## src/rtl/bp_axil_nbf_host_if.sv

```systemverilog
// AXI-Lite bundle between the NBF loader (master) and the NBF host bridge (slave).
interface bp_axil_nbf_host_if #(
    parameter int ADDR_WIDTH = 64,
    parameter int DATA_WIDTH = 32
) ();
    logic [ADDR_WIDTH-1:0]   awaddr;
    logic                    awvalid;
    logic                    awready;
    logic [2:0]              awprot;
    logic [DATA_WIDTH-1:0]   wdata;
    logic [DATA_WIDTH/8-1:0] wstrb;
    logic                    wvalid;
    logic                    wready;
    logic [1:0]              bresp;
    logic                    bvalid;
    logic                    bready;
    logic [ADDR_WIDTH-1:0]   araddr;
    logic                    arvalid;
    logic                    arready;
    logic [2:0]              arprot;
    logic [DATA_WIDTH-1:0]   rdata;
    logic [1:0]              rresp;
    logic                    rvalid;
    logic                    rready;

    modport master (
        output awaddr, awvalid, awprot, wdata, wstrb, wvalid, bready,
        output araddr, arvalid, arprot, rready,
        input  awready, wready, bresp, bvalid, arready, rdata, rresp, rvalid
    );

    modport slave (
        input  awaddr, awvalid, awprot, wdata, wstrb, wvalid, bready,
        input  araddr, arvalid, arprot, rready,
        output awready, wready, bresp, bvalid, arready, rdata, rresp, rvalid
    );
endinterface

```

## src/rtl/bp_axil_nbf_host.sv

```systemverilog
// AXI-Lite slave: packs five data-port writes into one 136-bit NBF command and
// buffers host read responses in a FIFO polled through count/data registers.
module bp_axil_nbf_host #(
    parameter int S_AXIL_ADDR_WIDTH = 64,
    parameter int S_AXIL_DATA_WIDTH = 32,
    parameter int resp_els_p        = 8
) (
    input  logic                     m_axil_aclk,
    input  logic                     reset,
    bp_axil_nbf_host_if.slave        s_axil,
    output logic [135:0]             nbf_o,
    output logic                     nbf_v_o,
    input  logic                     nbf_ready_i,
    input  logic [31:0]              resp_data_i,
    input  logic                     resp_v_i,
    output logic                     resp_ready_o
);
    localparam int DW    = S_AXIL_DATA_WIDTH;
    localparam int PTR_W = $clog2(resp_els_p);
    localparam int CNT_W = PTR_W + 1;
    localparam logic [CNT_W-1:0] FULL_CNT = CNT_W'(resp_els_p);

    localparam logic [7:0] ADDR_NBF  = 8'h00;
    localparam logic [7:0] ADDR_CNT  = 8'h10;
    localparam logic [7:0] ADDR_DATA = 8'h14;

    typedef enum logic [1:0] {
        RESP_OKAY   = 2'b00,
        RESP_SLVERR = 2'b10
    } resp_e;

    logic [7:0]       waddr;
    logic [7:0]       raddr;
    logic             wr_nbf;
    logic             wr_go;
    logic             rd_go;
    logic             push;
    logic             pop;
    logic [2:0]       word_cnt;
    logic [PTR_W-1:0] wr_ptr;
    logic [PTR_W-1:0] rd_ptr;
    logic [CNT_W-1:0] count;
    logic [31:0]      mem [resp_els_p];
    logic             unused_bits;

    assign waddr  = s_axil.awaddr[7:0];
    assign raddr  = s_axil.araddr[7:0];
    assign wr_nbf = (waddr == ADDR_NBF);

    // A finished command must drain before another data word can overwrite it.
    assign s_axil.awready = ~reset & s_axil.awvalid & s_axil.wvalid & ~s_axil.bvalid
                          & ~(wr_nbf & nbf_v_o);
    assign s_axil.wready  = s_axil.awready;
    assign wr_go          = s_axil.awready;

    assign s_axil.arready = ~reset & ~s_axil.rvalid;
    assign rd_go          = s_axil.arvalid & s_axil.arready;

    assign resp_ready_o = (count != FULL_CNT);
    assign push         = resp_v_i & resp_ready_o;
    assign pop          = rd_go & (raddr == ADDR_DATA) & (count != '0);

    assign unused_bits = ^{s_axil.awprot, s_axil.arprot, s_axil.wstrb,
                           s_axil.awaddr[S_AXIL_ADDR_WIDTH-1:8],
                           s_axil.araddr[S_AXIL_ADDR_WIDTH-1:8]};

    // NOTE: FIFO storage has no reset; occupancy is tracked by count, so stale words are never observed.
    always_ff @(posedge m_axil_aclk) begin
        if (push) mem[wr_ptr] <= resp_data_i;
    end

    // NOTE: all state uses non-blocking assignments, so a later assignment in this block
    // overrides an earlier one in the same cycle (e.g. a new accept beats a handshake clear).
    always_ff @(posedge m_axil_aclk) begin
        if (reset) begin
            s_axil.bvalid <= 1'b0;
            s_axil.bresp  <= RESP_OKAY;
            s_axil.rvalid <= 1'b0;
            s_axil.rdata  <= '0;
            s_axil.rresp  <= RESP_OKAY;
            nbf_v_o       <= 1'b0;
            nbf_o         <= '0;
            word_cnt      <= '0;
            wr_ptr        <= '0;
            rd_ptr        <= '0;
            count         <= '0;
        end else begin
            if (s_axil.bvalid && s_axil.bready) s_axil.bvalid <= 1'b0;
            if (wr_go) begin
                s_axil.bvalid <= 1'b1;
                s_axil.bresp  <= wr_nbf ? RESP_OKAY : RESP_SLVERR;
            end

            if (nbf_v_o && nbf_ready_i) nbf_v_o <= 1'b0;
            if (wr_go && wr_nbf) begin
                case (word_cnt)
                    3'd0:    nbf_o[31:0]    <= s_axil.wdata[31:0];
                    3'd1:    nbf_o[63:32]   <= s_axil.wdata[31:0];
                    3'd2:    nbf_o[95:64]   <= s_axil.wdata[31:0];
                    3'd3:    nbf_o[127:96]  <= s_axil.wdata[31:0];
                    3'd4:    nbf_o[135:128] <= s_axil.wdata[7:0];
                    default: ;
                endcase
                if (word_cnt == 3'd4) begin
                    word_cnt <= '0;
                    nbf_v_o  <= 1'b1;
                end else begin
                    word_cnt <= word_cnt + 3'd1;
                end
            end

            if (s_axil.rvalid && s_axil.rready) s_axil.rvalid <= 1'b0;
            if (rd_go) begin
                s_axil.rvalid <= 1'b1;
                case (raddr)
                    ADDR_CNT: begin
                        s_axil.rdata <= DW'(count);
                        s_axil.rresp <= RESP_OKAY;
                    end
                    ADDR_DATA: begin
                        s_axil.rdata <= (count != '0) ? mem[rd_ptr] : '0;
                        s_axil.rresp <= RESP_OKAY;
                    end
                    default: begin
                        s_axil.rdata <= '0;
                        s_axil.rresp <= RESP_SLVERR;
                    end
                endcase
            end

            if (push) wr_ptr <= wr_ptr + 1'b1;
            if (pop)  rd_ptr <= rd_ptr + 1'b1;
            case ({push, pop})
                2'b10:   count <= count + 1'b1;
                2'b01:   count <= count - 1'b1;
                default: ;
            endcase
        end
    end
endmodule
```

## src/flat_wrapper.sv

```systemverilog
// flat-port wrapper written by rule: the top's interface ports become plain ports
module bp_axil_nbf_host_flat 
#(
    parameter int S_AXIL_ADDR_WIDTH = 64,
    parameter int S_AXIL_DATA_WIDTH = 32,
    parameter int resp_els_p        = 8
)
  (m_axil_aclk, reset, nbf_o, nbf_v_o, nbf_ready_i, resp_data_i, resp_v_i, resp_ready_o, s_axil_awaddr, s_axil_awvalid, s_axil_awprot, s_axil_wdata, s_axil_wstrb, s_axil_wvalid, s_axil_bready, s_axil_araddr, s_axil_arvalid, s_axil_arprot, s_axil_rready, s_axil_awready, s_axil_wready, s_axil_bresp, s_axil_bvalid, s_axil_arready, s_axil_rdata, s_axil_rresp, s_axil_rvalid);
  bp_axil_nbf_host_if s_axil_i ();
  input  logic m_axil_aclk;
  input  logic reset;
  output logic [135:0] nbf_o;
  output logic nbf_v_o;
  input  logic nbf_ready_i;
  input  logic [31:0] resp_data_i;
  input  logic resp_v_i;
  output logic resp_ready_o;
  input wire logic [$bits(s_axil_i.awaddr)-1:0] s_axil_awaddr;
  input wire logic [$bits(s_axil_i.awvalid)-1:0] s_axil_awvalid;
  input wire logic [$bits(s_axil_i.awprot)-1:0] s_axil_awprot;
  input wire logic [$bits(s_axil_i.wdata)-1:0] s_axil_wdata;
  input wire logic [$bits(s_axil_i.wstrb)-1:0] s_axil_wstrb;
  input wire logic [$bits(s_axil_i.wvalid)-1:0] s_axil_wvalid;
  input wire logic [$bits(s_axil_i.bready)-1:0] s_axil_bready;
  input wire logic [$bits(s_axil_i.araddr)-1:0] s_axil_araddr;
  input wire logic [$bits(s_axil_i.arvalid)-1:0] s_axil_arvalid;
  input wire logic [$bits(s_axil_i.arprot)-1:0] s_axil_arprot;
  input wire logic [$bits(s_axil_i.rready)-1:0] s_axil_rready;
  output wire logic [$bits(s_axil_i.awready)-1:0] s_axil_awready;
  output wire logic [$bits(s_axil_i.wready)-1:0] s_axil_wready;
  output wire logic [$bits(s_axil_i.bresp)-1:0] s_axil_bresp;
  output wire logic [$bits(s_axil_i.bvalid)-1:0] s_axil_bvalid;
  output wire logic [$bits(s_axil_i.arready)-1:0] s_axil_arready;
  output wire logic [$bits(s_axil_i.rdata)-1:0] s_axil_rdata;
  output wire logic [$bits(s_axil_i.rresp)-1:0] s_axil_rresp;
  output wire logic [$bits(s_axil_i.rvalid)-1:0] s_axil_rvalid;
  assign s_axil_i.awaddr = s_axil_awaddr;
  assign s_axil_i.awvalid = s_axil_awvalid;
  assign s_axil_i.awprot = s_axil_awprot;
  assign s_axil_i.wdata = s_axil_wdata;
  assign s_axil_i.wstrb = s_axil_wstrb;
  assign s_axil_i.wvalid = s_axil_wvalid;
  assign s_axil_i.bready = s_axil_bready;
  assign s_axil_i.araddr = s_axil_araddr;
  assign s_axil_i.arvalid = s_axil_arvalid;
  assign s_axil_i.arprot = s_axil_arprot;
  assign s_axil_i.rready = s_axil_rready;
  assign s_axil_awready = s_axil_i.awready;
  assign s_axil_wready = s_axil_i.wready;
  assign s_axil_bresp = s_axil_i.bresp;
  assign s_axil_bvalid = s_axil_i.bvalid;
  assign s_axil_arready = s_axil_i.arready;
  assign s_axil_rdata = s_axil_i.rdata;
  assign s_axil_rresp = s_axil_i.rresp;
  assign s_axil_rvalid = s_axil_i.rvalid;
  bp_axil_nbf_host #(.S_AXIL_ADDR_WIDTH(S_AXIL_ADDR_WIDTH), .S_AXIL_DATA_WIDTH(S_AXIL_DATA_WIDTH), .resp_els_p(resp_els_p)) u_core (.m_axil_aclk(m_axil_aclk), .reset(reset), .s_axil(s_axil_i), .nbf_o(nbf_o), .nbf_v_o(nbf_v_o), .nbf_ready_i(nbf_ready_i), .resp_data_i(resp_data_i), .resp_v_i(resp_v_i), .resp_ready_o(resp_ready_o));
endmodule
```

## config.mk

```make
export PLATFORM = asap7
export DESIGN_NAME = bp_axil_nbf_host_flat
export DESIGN_NICKNAME = d
export VERILOG_FILES = /design/src/rtl/bp_axil_nbf_host_if.sv /design/src/rtl/bp_axil_nbf_host.sv /design/src/flat_wrapper.sv
export SDC_FILE = /design/constraint.sdc
export NUM_CORES = 1
export LEC_CHECK = 0
export BUFFER_PORTS_ARGS = -buffer_cell BUFx2_ASAP7_75t_R
export CAP_MARGIN = 0
export CORE_MARGIN = 1
export CORE_UTILIZATION = 54
export CORNER = WC
export DETAILED_ROUTE_END_ITERATION = 16
export GPL_ROUTABILITY_DRIVEN = 0
export PLACE_DENSITY = 0.77
export SYNTH_ARGS = -nofsm -noshare
export SYNTH_HDL_FRONTEND = slang
export SYNTH_SLANG_ARGS = --single-unit
export TNS_END_PERCENT = 10
```

## constraint.sdc

```tcl
# times in ps, capacitances in fF
create_clock -name m_axil_aclk -period 1335 [get_ports m_axil_aclk]
set_input_delay 267 -clock m_axil_aclk [delete_from_list [all_inputs] [get_ports m_axil_aclk]]
set_output_delay 267 -clock m_axil_aclk [all_outputs]
set_load 3 [all_outputs]
```

## asap7_excerpts/config.mk

```make
# Excerpt of asap7/config.mk
# A value set with ?= is a default, which the design's own settings replace.
export DONT_USE_CELLS          = *x1p*_ASAP7* *xp*_ASAP7*
export DONT_USE_CELLS          += SDF* ICG*
export IO_PLACER_H             ?= M4
export IO_PLACER_V             ?= M5
export PLACE_DENSITY ?= 0.60
export MIN_ROUTING_LAYER       ?= M2
export MIN_CLK_ROUTING_LAYER   ?= M4
export MAX_ROUTING_LAYER       ?= M7
```

## asap7_excerpts/tech.lef

```lef
# Excerpt of asap7/lef/asap7_tech_1x_201209.lef
LAYER M1
  TYPE ROUTING ;
  DIRECTION VERTICAL ;
  PITCH 0.036 ;
  WIDTH 0.018 ;
END M1
LAYER M2
  TYPE ROUTING ;
  DIRECTION HORIZONTAL ;
  WIDTH 0.018 ;
  PITCH 0.045 0.036 ;
END M2
LAYER M3
  TYPE ROUTING ;
  DIRECTION VERTICAL ;
  PITCH 0.036 ;
  WIDTH 0.018 ;
END M3
LAYER M4
  TYPE ROUTING ;
  DIRECTION HORIZONTAL ;
  PITCH 0.048 ;
  WIDTH 0.024 ;
END M4
LAYER M5
  TYPE ROUTING ;
  DIRECTION VERTICAL ;
  PITCH 0.048 ;
  WIDTH 0.024 ;
END M5
LAYER M6
  TYPE ROUTING ;
  DIRECTION HORIZONTAL ;
  PITCH 0.064 ;
  WIDTH 0.032 ;
END M6
LAYER M7
  TYPE ROUTING ;
  DIRECTION VERTICAL ;
  PITCH 0.064 ;
  WIDTH 0.032 ;
  TYPE ROUTING ;
  DIRECTION VERTICAL ;
END M7
# Excerpt of asap7/lef/asap7sc7p5t_28_R_1x_220121a.lef
SITE asap7sc7p5t
  CLASS CORE ;
  SIZE 0.054 BY 0.270 ;
END asap7sc7p5t
```

## asap7_excerpts/setRC.tcl

```tcl
# Excerpt of asap7/setRC.tcl
# Resistance in kohm and capacitance in fF, per um of wire. Final timing uses extracted values instead.
set_layer_rc -layer M2 -resistance 4.62311E-02 -capacitance 1.84542E-01
set_layer_rc -layer M3 -resistance 3.63251E-02 -capacitance 1.53955E-01
set_layer_rc -layer M4 -resistance 2.03083E-02 -capacitance 1.89434E-01
set_layer_rc -layer M5 -resistance 1.93005E-02 -capacitance 1.71593E-01
set_layer_rc -layer M6 -resistance 1.18619E-02 -capacitance 1.76146E-01
set_layer_rc -layer M7 -resistance 1.25311E-02 -capacitance 1.47030E-01
set_wire_rc -signal -resistance 3.23151E-02 -capacitance 1.73323E-01
set_wire_rc -clock -resistance 5.13971E-02 -capacitance 1.44549E-01
```

## asap7_excerpts/cells.lib

```liberty
/* An excerpt, not the whole library; the values are those that the flow read. It holds, for a
   selection of cell families, the type with the most total area after synthesis of run 1. Some
   cells of the worst setup path after synthesis of run 1 are included. Some of that path's arcs
   have their delay table, in full. Units and nominal conditions, the same in each file, are given
   once. Other cells, attributes and tables are omitted. */
/* asap7/lib/NLDM/asap7sc7p5t_AO_RVT_SS_nldm_211120.lib.gz */
library (asap7sc7p5t_AO_RVT_SS_nldm_211120) {
  delay_model : table_lookup;
  capacitive_load_unit (1,ff);
  leakage_power_unit : "1pW";
  time_unit : "1ps";
  voltage_unit : "1V";
  input_threshold_pct_fall : 50;
  input_threshold_pct_rise : 50;
  nom_temperature : 100;
  nom_voltage : 0.63;
  output_threshold_pct_fall : 50;
  output_threshold_pct_rise : 50;
  slew_lower_threshold_pct_fall : 10;
  slew_lower_threshold_pct_rise : 10;
  slew_upper_threshold_pct_fall : 90;
  slew_upper_threshold_pct_rise : 90;
  operating_conditions (PVT_0P63V_100C) {
    process : 1;
    temperature : 100;
    voltage : 0.63;
  }
  cell (AO21x1_ASAP7_75t_R) {
    area : 0.08748;
    leakage_power () {
      value : 1595.57;
    }
    pin (Y) {
      direction : output;
      function : "(A1 * A2) + (B)";
    }
    pin (A1) {
      direction : input;
      capacitance : 0.514506;
      rise_capacitance : 0.514506;
      fall_capacitance : 0.50706;
    }
    pin (A2) {
      direction : input;
      capacitance : 0.528252;
      rise_capacitance : 0.528014;
      fall_capacitance : 0.528252;
    }
    pin (B) {
      direction : input;
      capacitance : 0.529141;
      rise_capacitance : 0.525341;
      fall_capacitance : 0.529141;
    }
  }
}
/* asap7/lib/NLDM/asap7sc7p5t_INVBUF_RVT_SS_nldm_220122.lib.gz */
library (asap7sc7p5t_INVBUF_RVT_SS_nldm_211120) {
  lu_table_template (delay_template_7x7_x1) {
    variable_1 : input_net_transition;
    variable_2 : total_output_net_capacitance;
  }
  cell (BUFx2_ASAP7_75t_R) {
    area : 0.0729;
    pin (Y) {
      direction : output;
      function : "A";
      timing () {
        related_pin : "A";
        timing_sense : positive_unate;
        timing_type : combinational;
        cell_fall (delay_template_7x7_x1) {
          index_1 ("5, 10, 20, 40, 80, 160, 320");
          index_2 ("1.44, 2.88, 5.76, 11.52, 23.04, 46.08, 92.16");
          values ( \
            "27.6902, 32.3373, 40.2369, 54.6986, 82.7959, 138.678, 250.223", \
            "29.3422, 33.9744, 41.8852, 56.3616, 84.4575, 140.361, 251.908", \
            "32.9584, 37.607, 45.5072, 60.0092, 88.1342, 144.035, 255.588", \
            "39.9892, 44.6455, 52.5143, 66.8659, 94.9252, 150.788, 262.339", \
            "51.0861, 56.051, 64.2226, 78.8034, 106.827, 162.144, 273.686", \
            "65.5947, 71.0918, 79.6918, 94.6481, 122.853, 178.479, 288.892", \
            "84.2326, 90.3932, 99.7744, 115.247, 143.56, 199.475, 310.949" \
          );
        }
      }
    }
    pin (A) {
      direction : input;
      capacitance : 0.5065;
      rise_capacitance : 0.5065;
      fall_capacitance : 0.506375;
    }
  }
  cell (INVx1_ASAP7_75t_R) {
    area : 0.04374;
    pin (Y) {
      direction : output;
      function : "!A";
      timing () {
        related_pin : "A";
        timing_sense : negative_unate;
        timing_type : combinational;
        cell_fall (delay_template_7x7_x1) {
          index_1 ("5, 10, 20, 40, 80, 160, 320");
          index_2 ("0.72, 1.44, 2.88, 5.76, 11.52, 23.04, 46.08");
          values ( \
            "8.10077, 11.6397, 18.61, 32.5206, 60.4052, 116.053, 227.272", \
            "10.0385, 13.475, 20.5114, 34.4091, 62.2385, 117.783, 229.035", \
            "13.3213, 17.2632, 24.2587, 38.2193, 66.037, 121.527, 232.688", \
            "17.9629, 23.5335, 31.9242, 45.8725, 73.6283, 129.002, 240.03", \
            "24.2246, 32.2549, 44.0278, 61.344, 89.3587, 144.255, 254.776", \
            "32.7812, 43.8698, 60.0924, 84.6722, 119.795, 176.055, 286.655", \
            "43.8774, 59.4999, 82.2933, 116.631, 166.354, 236.966, 349.355" \
          );
        }
      }
    }
    pin (A) {
      direction : input;
      capacitance : 0.578766;
      rise_capacitance : 0.578766;
      fall_capacitance : 0.578112;
    }
  }
}
/* asap7/lib/NLDM/asap7sc7p5t_OA_RVT_SS_nldm_211120.lib.gz */
library (asap7sc7p5t_OA_RVT_SS_nldm_211120) {
  cell (OA211x2_ASAP7_75t_R) {
    area : 0.11664;
    leakage_power () {
      value : 2244.72;
    }
    pin (Y) {
      direction : output;
      function : "(A1 * B * C) + (A2 * B * C)";
    }
    pin (A1) {
      direction : input;
      capacitance : 0.452518;
      rise_capacitance : 0.450054;
      fall_capacitance : 0.452518;
    }
    pin (A2) {
      direction : input;
      capacitance : 0.481403;
      rise_capacitance : 0.481403;
      fall_capacitance : 0.480953;
    }
    pin (B) {
      direction : input;
      capacitance : 0.364942;
      rise_capacitance : 0.364942;
      fall_capacitance : 0.359935;
    }
    pin (C) {
      direction : input;
      capacitance : 0.375156;
      rise_capacitance : 0.375156;
      fall_capacitance : 0.368269;
    }
  }
}
/* asap7/lib/NLDM/asap7sc7p5t_SEQ_RVT_SS_nldm_220123.lib */
library (asap7sc7p5t_SEQ_RVT_SS_nldm_220123) {
  cell (DFFHQNx1_ASAP7_75t_R) {
    area : 0.2916;
    leakage_power () {
      value : 3148.24;
    }
    pin (QN) {
      direction : output;
      function : "IQN";
    }
    pin (CLK) {
      direction : input;
      capacitance : 0.446638;
      rise_capacitance : 0.446567;
      fall_capacitance : 0.446638;
    }
    pin (D) {
      direction : input;
      capacitance : 0.524726;
      rise_capacitance : 0.524726;
      fall_capacitance : 0.518657;
    }
    ff (IQN,IQNN) {
      clocked_on : "CLK";
      next_state : "!D";
    }
  }
}
/* asap7/lib/NLDM/asap7sc7p5t_SIMPLE_RVT_SS_nldm_211120.lib.gz */
library (asap7sc7p5t_SIMPLE_RVT_SS_nldm_211120) {
  cell (NAND2x1_ASAP7_75t_R) {
    area : 0.08748;
    leakage_power () {
      value : 1019.9;
    }
    pin (Y) {
      direction : output;
      function : "(!A) + (!B)";
    }
    pin (A) {
      direction : input;
      capacitance : 0.924899;
      rise_capacitance : 0.924899;
      fall_capacitance : 0.89242;
    }
    pin (B) {
      direction : input;
      capacitance : 0.924444;
      rise_capacitance : 0.924352;
      fall_capacitance : 0.924444;
    }
  }
}
```

---- After elaboration in Yosys (flattened, before gate mapping) ----
Memory sizes are Yosys's and may differ from the RTL's. A register that Yosys moved wholly into a read port is not among the register bits.
Index checks and enable logic that the tools add are counted.
storage, ports and cells
  register bits ........................... 188
  memory bits (writable) .................. 256
  bits of input ports ..................... 211
  output and inout port bits .............. 179
  memories kept ........................... 1
memories
  memory      depth  width  read ports  clocked after Yosys merged registers in  wr ports  line                    source
  u_core.mem  8      32     1           1                                        1         bp_axil_nbf_host.sv:43  logic [31:0] mem [resp_els_p];
operators by class
  $add $sub $neg .......................... 5
  equality and inequality tests ........... 9
  mux-type cells .......................... 17
  bitwise operators ....................... 14
  reductions and logical operators ........ 16
operators with widths
  cell                 count
  $pmux 32 s2          1
  $mux 32              1
  $eq 8x5->1 const B   2
  $and 1x1->1          10
  $reduce_and 2->1     5
  $add 3x1->3 const B  3
  $mux 1               9
  $mux 3               3
  $logic_not 8->1      1
  $pmux 4 s2           1
  $eq 3x2->1 const B   2
  $reduce_bool 2->1    3
  $add 4x1->4 const B  1
  $logic_and 1x1->1    4
  $mux 2               2
  $ne 4x4->1 const B   1
  $not 1->1            4
  $reduce_bool 4->1    1
  $sub 4x1->4 const B  1
  $eq 3x1->1 const B   1
  $eq 3x3->1 const B   1
  $logic_not 3->1      1
  $eq 2x1->1 const B   1
  $eq 2x2->1 const B   1
  $reduce_or 2->1      1

---- Logic depth before layout (Yosys ltp) ----
Gate-level depths: netlist of run 1.
  word-level depth ........................ 7
  gate-level depth with buffers ........... 11

---- Worst setup path before layout of run 1 ----
Ideal clock, no wire load.
  kind .................................... input-to-output
  start ................................... input port s_axil_awaddr[7]
  end ..................................... output port s_axil_wready
  arrival ................................. 542.7 ps
  setup slack ............................. 525.3 ps
  stages on the path ...................... 6
  path buffers ............................ 2
  cells stage by stage .................... OR4x1 -> OR5x1 -> BUFx6f -> OAI21x1 -> INVx1 -> BUFx2
on the way
  word-level cells in the longest chain between the ends .. 4
RTL lines
  item             line                    source
  start, declared  flat_wrapper.sv:18      input wire logic [$bits(s_axil_i.awaddr)-1:0] s_axil_awaddr;
  $logic_not 8->1  bp_axil_nbf_host.sv:48  assign wr_nbf = (waddr == ADDR_NBF);
  $and 1x1->1      bp_axil_nbf_host.sv:52  & ~(wr_nbf & nbf_v_o);
  $not 1->1        bp_axil_nbf_host.sv:52
  $and 1x1->1      bp_axil_nbf_host.sv:52
  end, declared    flat_wrapper.sv:30      output wire logic [$bits(s_axil_i.wready)-1:0] s_axil_wready;
Every way passes these cells.

---- Final worst setup path of run 1 ----
  start ................................... input port reset
  end ..................................... output port s_axil_awready
on the way
  word-level cells in the longest chain between the ends .. 5
RTL lines
  item                      line                    source
  start, declared           flat_wrapper.sv:11      input logic reset;
  $not 1->1                 bp_axil_nbf_host.sv:51  assign s_axil.awready = ~reset & s_axil.awvalid & s_axil.wvalid & ~s_axil.bvalid
  $and 1x1->1 (3 in a row)  bp_axil_nbf_host.sv:51
  $and 1x1->1               bp_axil_nbf_host.sv:52
  end, declared             flat_wrapper.sv:29      output wire logic [$bits(s_axil_i.awready)-1:0] s_axil_awready;
Every way passes these cells.

---- Cells and area after synthesis of run 1, for the excerpt's cell types ----
instances and area
  cell              count  area (um^2)
  DFFHQNx1          445    129.762
  NAND2x1           333    29.131
  OA211x2           237    27.644
  AO21x1            262    22.920
  BUFx2             207    15.090
  INVx1             295    12.903
  other types (25)  557    59.895
  total             2336   297.345

---- Slew, load and delay along the worst setup path after synthesis of run 1 ----
Ideal clock, no wire load.
launch
  kind .................................... input-to-output
  input arrival ........................... 267.0 ps
arcs
  cell     pins     edge in and out  input slew (ps)  fanout  load capacitance (fF)  arc delay (ps)  output arrival (ps)
  OR4x1    D to Y   fall to fall     0.0              1       0.47                   53.7            320.7
  OR5x1    E to Y   fall to fall     19.7             1       1.12                   77.6            398.3
  BUFx6f   A to Y   fall to fall     30.6             8       4.88                   34.8            433.1
  OAI21x1  A2 to Y  fall to rise     15.9             3       1.94                   25.7            458.8
  INVx1    A to Y   rise to fall     48.7             2       3.51                   37.8            496.6
  BUFx2    A to Y   fall to fall     44.2             1       3.00                   46.2            542.7
at the end point
  arrival ................................. 542.7 ps
  required time ........................... 1068.0 ps
  setup slack ............................. 525.3 ps

==> results.sh, run 1 <==
export IMPL_crit_type="in -> out"
export IMPL_root_buffer="BUFx8"
export IMPL_nFillCells=2638
export IMPL_ys_ff_latch=445
export IMPL_start_util_pct=54.64
export IMPL_hold_buffers=0
export IMPL_finClkSkew_ps=14.04
export IMPL_grt_max_degree=91
export IMPL_worstPathArrival_ps=610
export IMPL_path_max_fanout=90
export IMPL_routed_via_count=18940
export IMPL_nets=2560
export IMPL_rsz0062_at_grt="false"
export IMPL_crit_path_end_kind="output port"
export IMPL_grt_pass1_vias=17190
export IMPL_numClockSinks=445
export IMPL_synth_warnings=1
export IMPL_ir_drop_v=0.001176
export IMPL_max_cap_violations=0
export IMPL_vias_per_cell=7.465
export IMPL_r2r_start="u_core.count[0]$_SDFFE_PP0P_"
export IMPL_fin_setup_tns_ps=0
export IMPL_drc=0
export IMPL_power_frac_comb_pct=17.5
export IMPL_routed_wl_mm=5.687
export IMPL_clock_fmax_mhz=1140
export IMPL_ios=390
export IMPL_numPortBuffers=265
export IMPL_p_per_area_nw_per_um2=2636
export IMPL_period_share_pct=65.68
export IMPL_coreArea_sq_um=544.2
export IMPL_slew_violations=0
export IMPL_yosys_top_cells_count="445 x DFFHQNx1, 333 x NAND2x1, 295 x INVx1, 262 x AO21x1, 237 x OA211x2"
export IMPL_cts_tree="built"
export IMPL_rrSetupSlack_ps=647
export IMPL_max_slew_margin_pct=15.75
export IMPL_die_w_microns=25.47
export IMPL_antenna_left=0
export IMPL_clock_latency_ps=139
export IMPL_htreeDepth=1
export IMPL_p_sw_share_pct=24.03
export IMPL_hp_class="reg -> reg"
export IMPL_antenna_cells=0
export IMPL_leakage_nw=4129
export IMPL_dpl_hpwl_mm=3.538
export IMPL_ys_types=31
export IMPL_synth_top_area_share_pct=43.64
export IMPL_path_clk_slew_ps=25
export IMPL_cell_internal_pwr_uw=606.8
export IMPL_cts_resized=0
export IMPL_fp_row_count=86
export IMPL_r2r_end="u_core.mem[5][18]$_DFFE_PP_"
export IMPL_hold_viol=0
export IMPL_drtIter0Drc=449
export IMPL_synth_async_reset_ratio_pct=0
export IMPL_grt_pass1_wl_mm=8.816
export IMPL_syn_to_final_growth_pct=2.589
export IMPL_syn_area_per_cell_sq_um=0.1273
export IMPL_dieArea_sq_um=648.5
export IMPL_grtUsageTotal_pct=10.22
export IMPL_wl_per_cell_microns=2.242
export IMPL_ys_seq_area_share_pct=43.64
export IMPL_p_clk_share_pct=29.1
export IMPL_overflow=0
export IMPL_whs_ps=87.63
export IMPL_syn_area_sq_um=297.3
export IMPL_status="completed"
export IMPL_netlist_instances=2336
export IMPL_layout_drive_gt1_share_pct=32.30
export IMPL_worst_slew_pin_slew_ps=269.6
export IMPL_fin_crit_ps=876.8
export IMPL_synth_area_top_cells="DFFHQNx1 44%, NAND2x1 9.8%, OA211x2 9.3%"
export IMPL_synth_main_ff_cell="DFFHQNx1"
export IMPL_cts_setup_buffers=0
export IMPL_yosysTopAreaCell="DFFHQNx1"
export IMPL_setup_viol=0
export IMPL_start_kind="input port"
export IMPL_pwr_share_seq_pct=53.4
export IMPL_crit_path_end="s_axil_awready"
export IMPL_yosysMostFrequentCell="DFFHQNx1"
export IMPL_r2r_cells=6
export IMPL_dr_pass1_iters=3
export IMPL_cts_buffer_depth=3
export IMPL_die_h_microns=25.47
export IMPL_critPathRequiredTime_ps=1068
export IMPL_switchingPower_uw=193.2
export IMPL_critPathLaunch="reset"
export IMPL_cts_buffers=25
==> power by group through the flow <==
stage / logic (mW) / registers [mW] / clock network (mW)
6_report: 0.141 / 0.429 / 0.234
5_1_grt: 0.149 / 0.432 / 0.245
4_1_cts: 0.141 / 0.429 / 0.237
3_5_place_dp: 0.139 / 0.440 / 0
3_3_place_gp: 0.137 / 0.439 / 0
2_1_floorplan: 0.126 / 0.436 / 0
==> layout make-up <==
| class | count | area [sq um] | area share, % |
|---|---|---|---|
| multi-input cells | 1292 | 124.8 | 40.91 |
| inverters | 295 | 13.01 | 4.263 |
| well taps | 172 | 5.016 | 1.644 |
| clock inverters | 5 | 0.7436 | 0.2438 |
| clock buffers | 39 | 10.22 | 3.351 |
| flip-flops and latches | 445 | 129.8 | 42.57 |
| repair buffers | 287 | 21.32 | 6.988 |
| tie cells | 2 | 0.08748 | 0.02868 |
==> cell families after synthesis <==
family,Yosys count,synth area share [%]
fa+ha+maj,1,0.06865
other cells,1,0.01471
flops,445,43.64
xor+xnor,4,0.2157
buf+inv,598,14.38
compound gates,678,23.50
simple gates,609,18.19
==> state kept, by name, indices dropped and copies added, names as in the netlist, named ones only <==
register and flops:
u_core.mem 256, u_core.nbf_o 136, u_core.s_axil.rdata 32, u_core.count 4, u_core.rd_ptr 3, u_core.word_cnt 3
u_core.wr_ptr 3, u_core.nbf_v_o 1, u_core.s_axil.bresp 1, u_core.s_axil.bvalid 1, u_core.s_axil.rresp 1, u_core.s_axil.rvalid 1
==> critical path, stage by stage <==
cell     delay (ps)
BUFx2            52
INVx4            98
AND4x1           82
OAI21x1          30
INVx1            25
BUFx2            39
==> worst min path at each step <==
stage	end	cells past startpoint	startpoint	slack [ps]
global route	u_core.s_axil.bresp[1]$_SDFFE_PP0P_	1	u_core.s_axil.bresp[1]$_SDFFE_PP0P_	92
detailed placement	u_core.s_axil.bresp[1]$_SDFFE_PP0P_	1	u_core.s_axil.bresp[1]$_SDFFE_PP0P_	87
CTS	u_core.s_axil.bresp[1]$_SDFFE_PP0P_	1	u_core.s_axil.bresp[1]$_SDFFE_PP0P_	89
finish	u_core.s_axil.bresp[1]$_SDFFE_PP0P_	1	u_core.s_axil.bresp[1]$_SDFFE_PP0P_	88
floorplan	u_core.s_axil.bresp[1]$_SDFFE_PP0P_	1	u_core.s_axil.bresp[1]$_SDFFE_PP0P_	83
global placement	u_core.s_axil.bresp[1]$_SDFFE_PP0P_	1	u_core.s_axil.bresp[1]$_SDFFE_PP0P_	87
==> placed cells by master, fill, tap and decap left out, types with 4 or more instances in the layout <==
cell and instances:
OAI22x1 4, OR2x2 36, AND3x1 6, DFFHQNx1 442, OR4x2 4, OR4x1 11, BUFx2 279, AO21x1 261
OA21x2 134, AND4x1 8, BUFx5 7, OA211x2 237, OR3x1 5, NAND2x1 333, NOR2x1 191, BUFx16f 22
AND2x2 7, OAI21x1 37, BUFx3 6, INVx1 291
==> metrics by stage <==
step / area (sq um) / power, mW / setup WS, ps / cells / util, %
3_5_place_dp: 294.1 / 0.5790 / 460.5 / 2493 / 54.04
4_1_cts: 305.0 / 0.8064 / 465.4 / 2537 / 56.06
3_3_place_gp: 294.1 / 0.5757 / 464.5 / 2493 / 54.04
2_1_floorplan: 297.4 / 0.5624 / 525.3 / 2337 / -
6_report: 305.0 / 0.8041 / 458.2 / 2537 / 56.06
5_1_grt: 305.0 / 0.8256 / 441.2 / 2537 / 56.06
==> routing by layer <==
layer | wire (microns) | global-route usage, % | vias to the layer above
M1 | - | - | 7443
M7 | 0 | 0 | -
M6 | 0 | 0 | 0
M4 | 610 | 2.275 | 135
M2 | 2200 | 24.64 | 10290
M3 | 2694 | 20.84 | 1075
M5 | 182 | 1.960 | 0
No activity file was read; power rests on OpenSTA's default activity.
==> run 2: changes to the inputs <==
CORE_UTILIZATION = 52   (was 54)
PLACE_DENSITY = 0.78   (was 0.77)
clock period = 760 ps   (was 1335 ps; I/O delays follow)
==> results.sh, run 2 (same netlist as run 1, synthesis figures left out) <==
export IMPL_ios=390
export IMPL_p_per_area_nw_per_um2=4533
export IMPL_m2_usage_pct=24.50
export IMPL_cts_buffers=25
export IMPL_path_clk_slew_ps=24
export IMPL_routed_wl_mm=5.721
export IMPL_dr_pass1_iters=4
export IMPL_die_h_microns=25.91
export IMPL_hp_class="in -> reg"
export IMPL_numPortBuffers=265
export IMPL_cts_tree="built"
export IMPL_regArea_sq_um=129.8
export IMPL_wl_per_cell_microns=2.238
export IMPL_path_buf_inv=3
export IMPL_crit_path_end_kind="output port"
export IMPL_layout_drive_gt1_share_pct=32.73
export IMPL_nets=2573
export IMPL_max_cap_violations=0
export IMPL_start_kind="input port"
export IMPL_drtIter0Drc=331
export IMPL_final_common_cell="DFFHQNx1"
export IMPL_drc=0
export IMPL_cp_slowest_cell="OR5x1"
export IMPL_ir_drop_v=0.001955
export IMPL_overflow=0
export IMPL_r2r_cells=6
export IMPL_path_max_fanout=8
export IMPL_status="completed"
export IMPL_worstPathArrival_ps=453
export IMPL_clock_latency_ps=140
export IMPL_routed_via_count=18950
export IMPL_critPathRequiredTime_ps=608
export IMPL_syn_to_final_growth_pct=3.059
export IMPL_grt_pass1_wl_mm=8.899
export IMPL_cts_resized=0
export IMPL_path_cells="BUFx2 > OR4x1 > OR5x1 > OAI21x1 > INVx1 > BUFx2"
export IMPL_crit_top_cell="BUFx2"
export IMPL_final_cell_mix="442 x DFFHQNx1, 333 x NAND2x1, 291 x INVx1"
export IMPL_cts_setup_buffers=0
export IMPL_hold_viol=0
export IMPL_final_area_sq_um=306.4
export IMPL_min_path_cells=3
export IMPL_leakage_nw=4176
export IMPL_root_buffer="BUFx8"
export IMPL_dpl_hpwl_mm=3.641
export IMPL_fin_crit_ps=604.6
export IMPL_coreArea_sq_um=567.1
export IMPL_grtUsagem3_pct=19.84
export IMPL_whs_ps=50.45
export IMPL_die_w_microns=25.91
export IMPL_multi_input_area_sq_um=124.8
export IMPL_rsz0062_at_grt="false"
export IMPL_largest_register="u_core.mem"
export IMPL_dp_cells=2510
export IMPL_cp_slowest_stage_delay_ps=111
export IMPL_grt_max_degree=139
export IMPL_dieArea_sq_um=671.4
export IMPL_largest_register_ffs=256
export IMPL_cp_depth=6
export IMPL_grtUsageTotal_pct=9.964
export IMPL_antenna_left=0
export IMPL_numClockSinks=445
export IMPL_worst_slew_pin_slew_ps=297.4
export IMPL_path_delay_family="simple AND/OR/NAND/NOR gates"
export IMPL_setup_viol=0
export IMPL_clock_fmax_mhz=1654
export IMPL_place_area_sq_um=296.1
export IMPL_nFillCells=2744
export IMPL_max_slew_margin_pct=7.067
export IMPL_vias_per_cell=7.412
export IMPL_htreeDepth=1
export IMPL_antenna_cells=0
export IMPL_reg_largest_list="u_core.mem x256, u_core.nbf_o x136, u_core.s_axil.rdata x32"
export IMPL_grt_use_m4_pct=2.241
export IMPL_fin_setup_tns_ps=0
export IMPL_cts_buffer_depth=3
export IMPL_grt_busiest_layer="M2"
export IMPL_hold_buffers=0
export IMPL_grt_pass1_vias=17190
export IMPL_fp_row_count=88
export IMPL_start_util_pct=52.43
export IMPL_slew_violations=0
export IMPL_finClkSkew_ps=15.79
export IMPL_fin_cells=2556
export IMPL_period_share_pct=79.56
export IMPL_crit_type="in -> out"
run 2: layer usage:
layer,vias up,wire [microns]
M1,7471,-
M2,10210,2258
M3,1124,2632
M4,137,647
M5,0,183
M6,0,0
M7,-,0
run 2: path summary, 6_finish.rpt:
path	end	start	slack, ps
setup / recovery	s_axil_awready	s_axil_awaddr[7]	155
hold / removal	u_core.nbf_v_o$_SDFF_PP0_	nbf_ready_i	50
hold reg to reg	u_core.s_axil.bresp[1]$_SDFFE_PP0P_	u_core.s_axil.bresp[1]$_SDFFE_PP0P_	92
setup reg to reg	u_core.mem[2][5]$_DFFE_PP_	u_core.count[2]$_SDFFE_PP0P_	181
run 2: area by class of cell:
class	count	area share [%]
Multi-Input combinational cell	1292	40.73
Clock inverter	6	0.3426
Clock buffer	40	3.045
Sequential cell	445	42.37
Tap cell	176	1.675
Tie cell	2	0.02855
Inverter	295	4.239
Timing Repair Buffer	300	7.570
run 2: worst register-to-register path: cells and delay by family, from the launching register on:
family / cells / stage delay, ps
AO/OA/AOI/OAI: 2 / 106
flip-flops: 1 / 107
AND/OR/NAND/NOR: 3 / 247
buffers and inverters: 1 / 103
run 2: metrics by stage:
step           total power [mW]  setup WS, ps  util, %
2_1_floorplan            0.9847         166.0        -
3_3_place_gp              1.009         117.4    52.21
3_5_place_dp              1.016         114.8    52.21
4_1_cts                   1.393         156.7    54.04
5_1_grt                   1.427         148.1    54.04
6_report                  1.389         155.4    54.04
run 2: power breakdown:
part / switching [mW] / leakage [nW] / internal (mW)
sequential: 0.0618 / 1300 / 0.690
combinational: 0.0922 / 2670 / 0.151
clock: 0.188 / 207 / 0.201
total: 0.342 / 4180 / 1.04
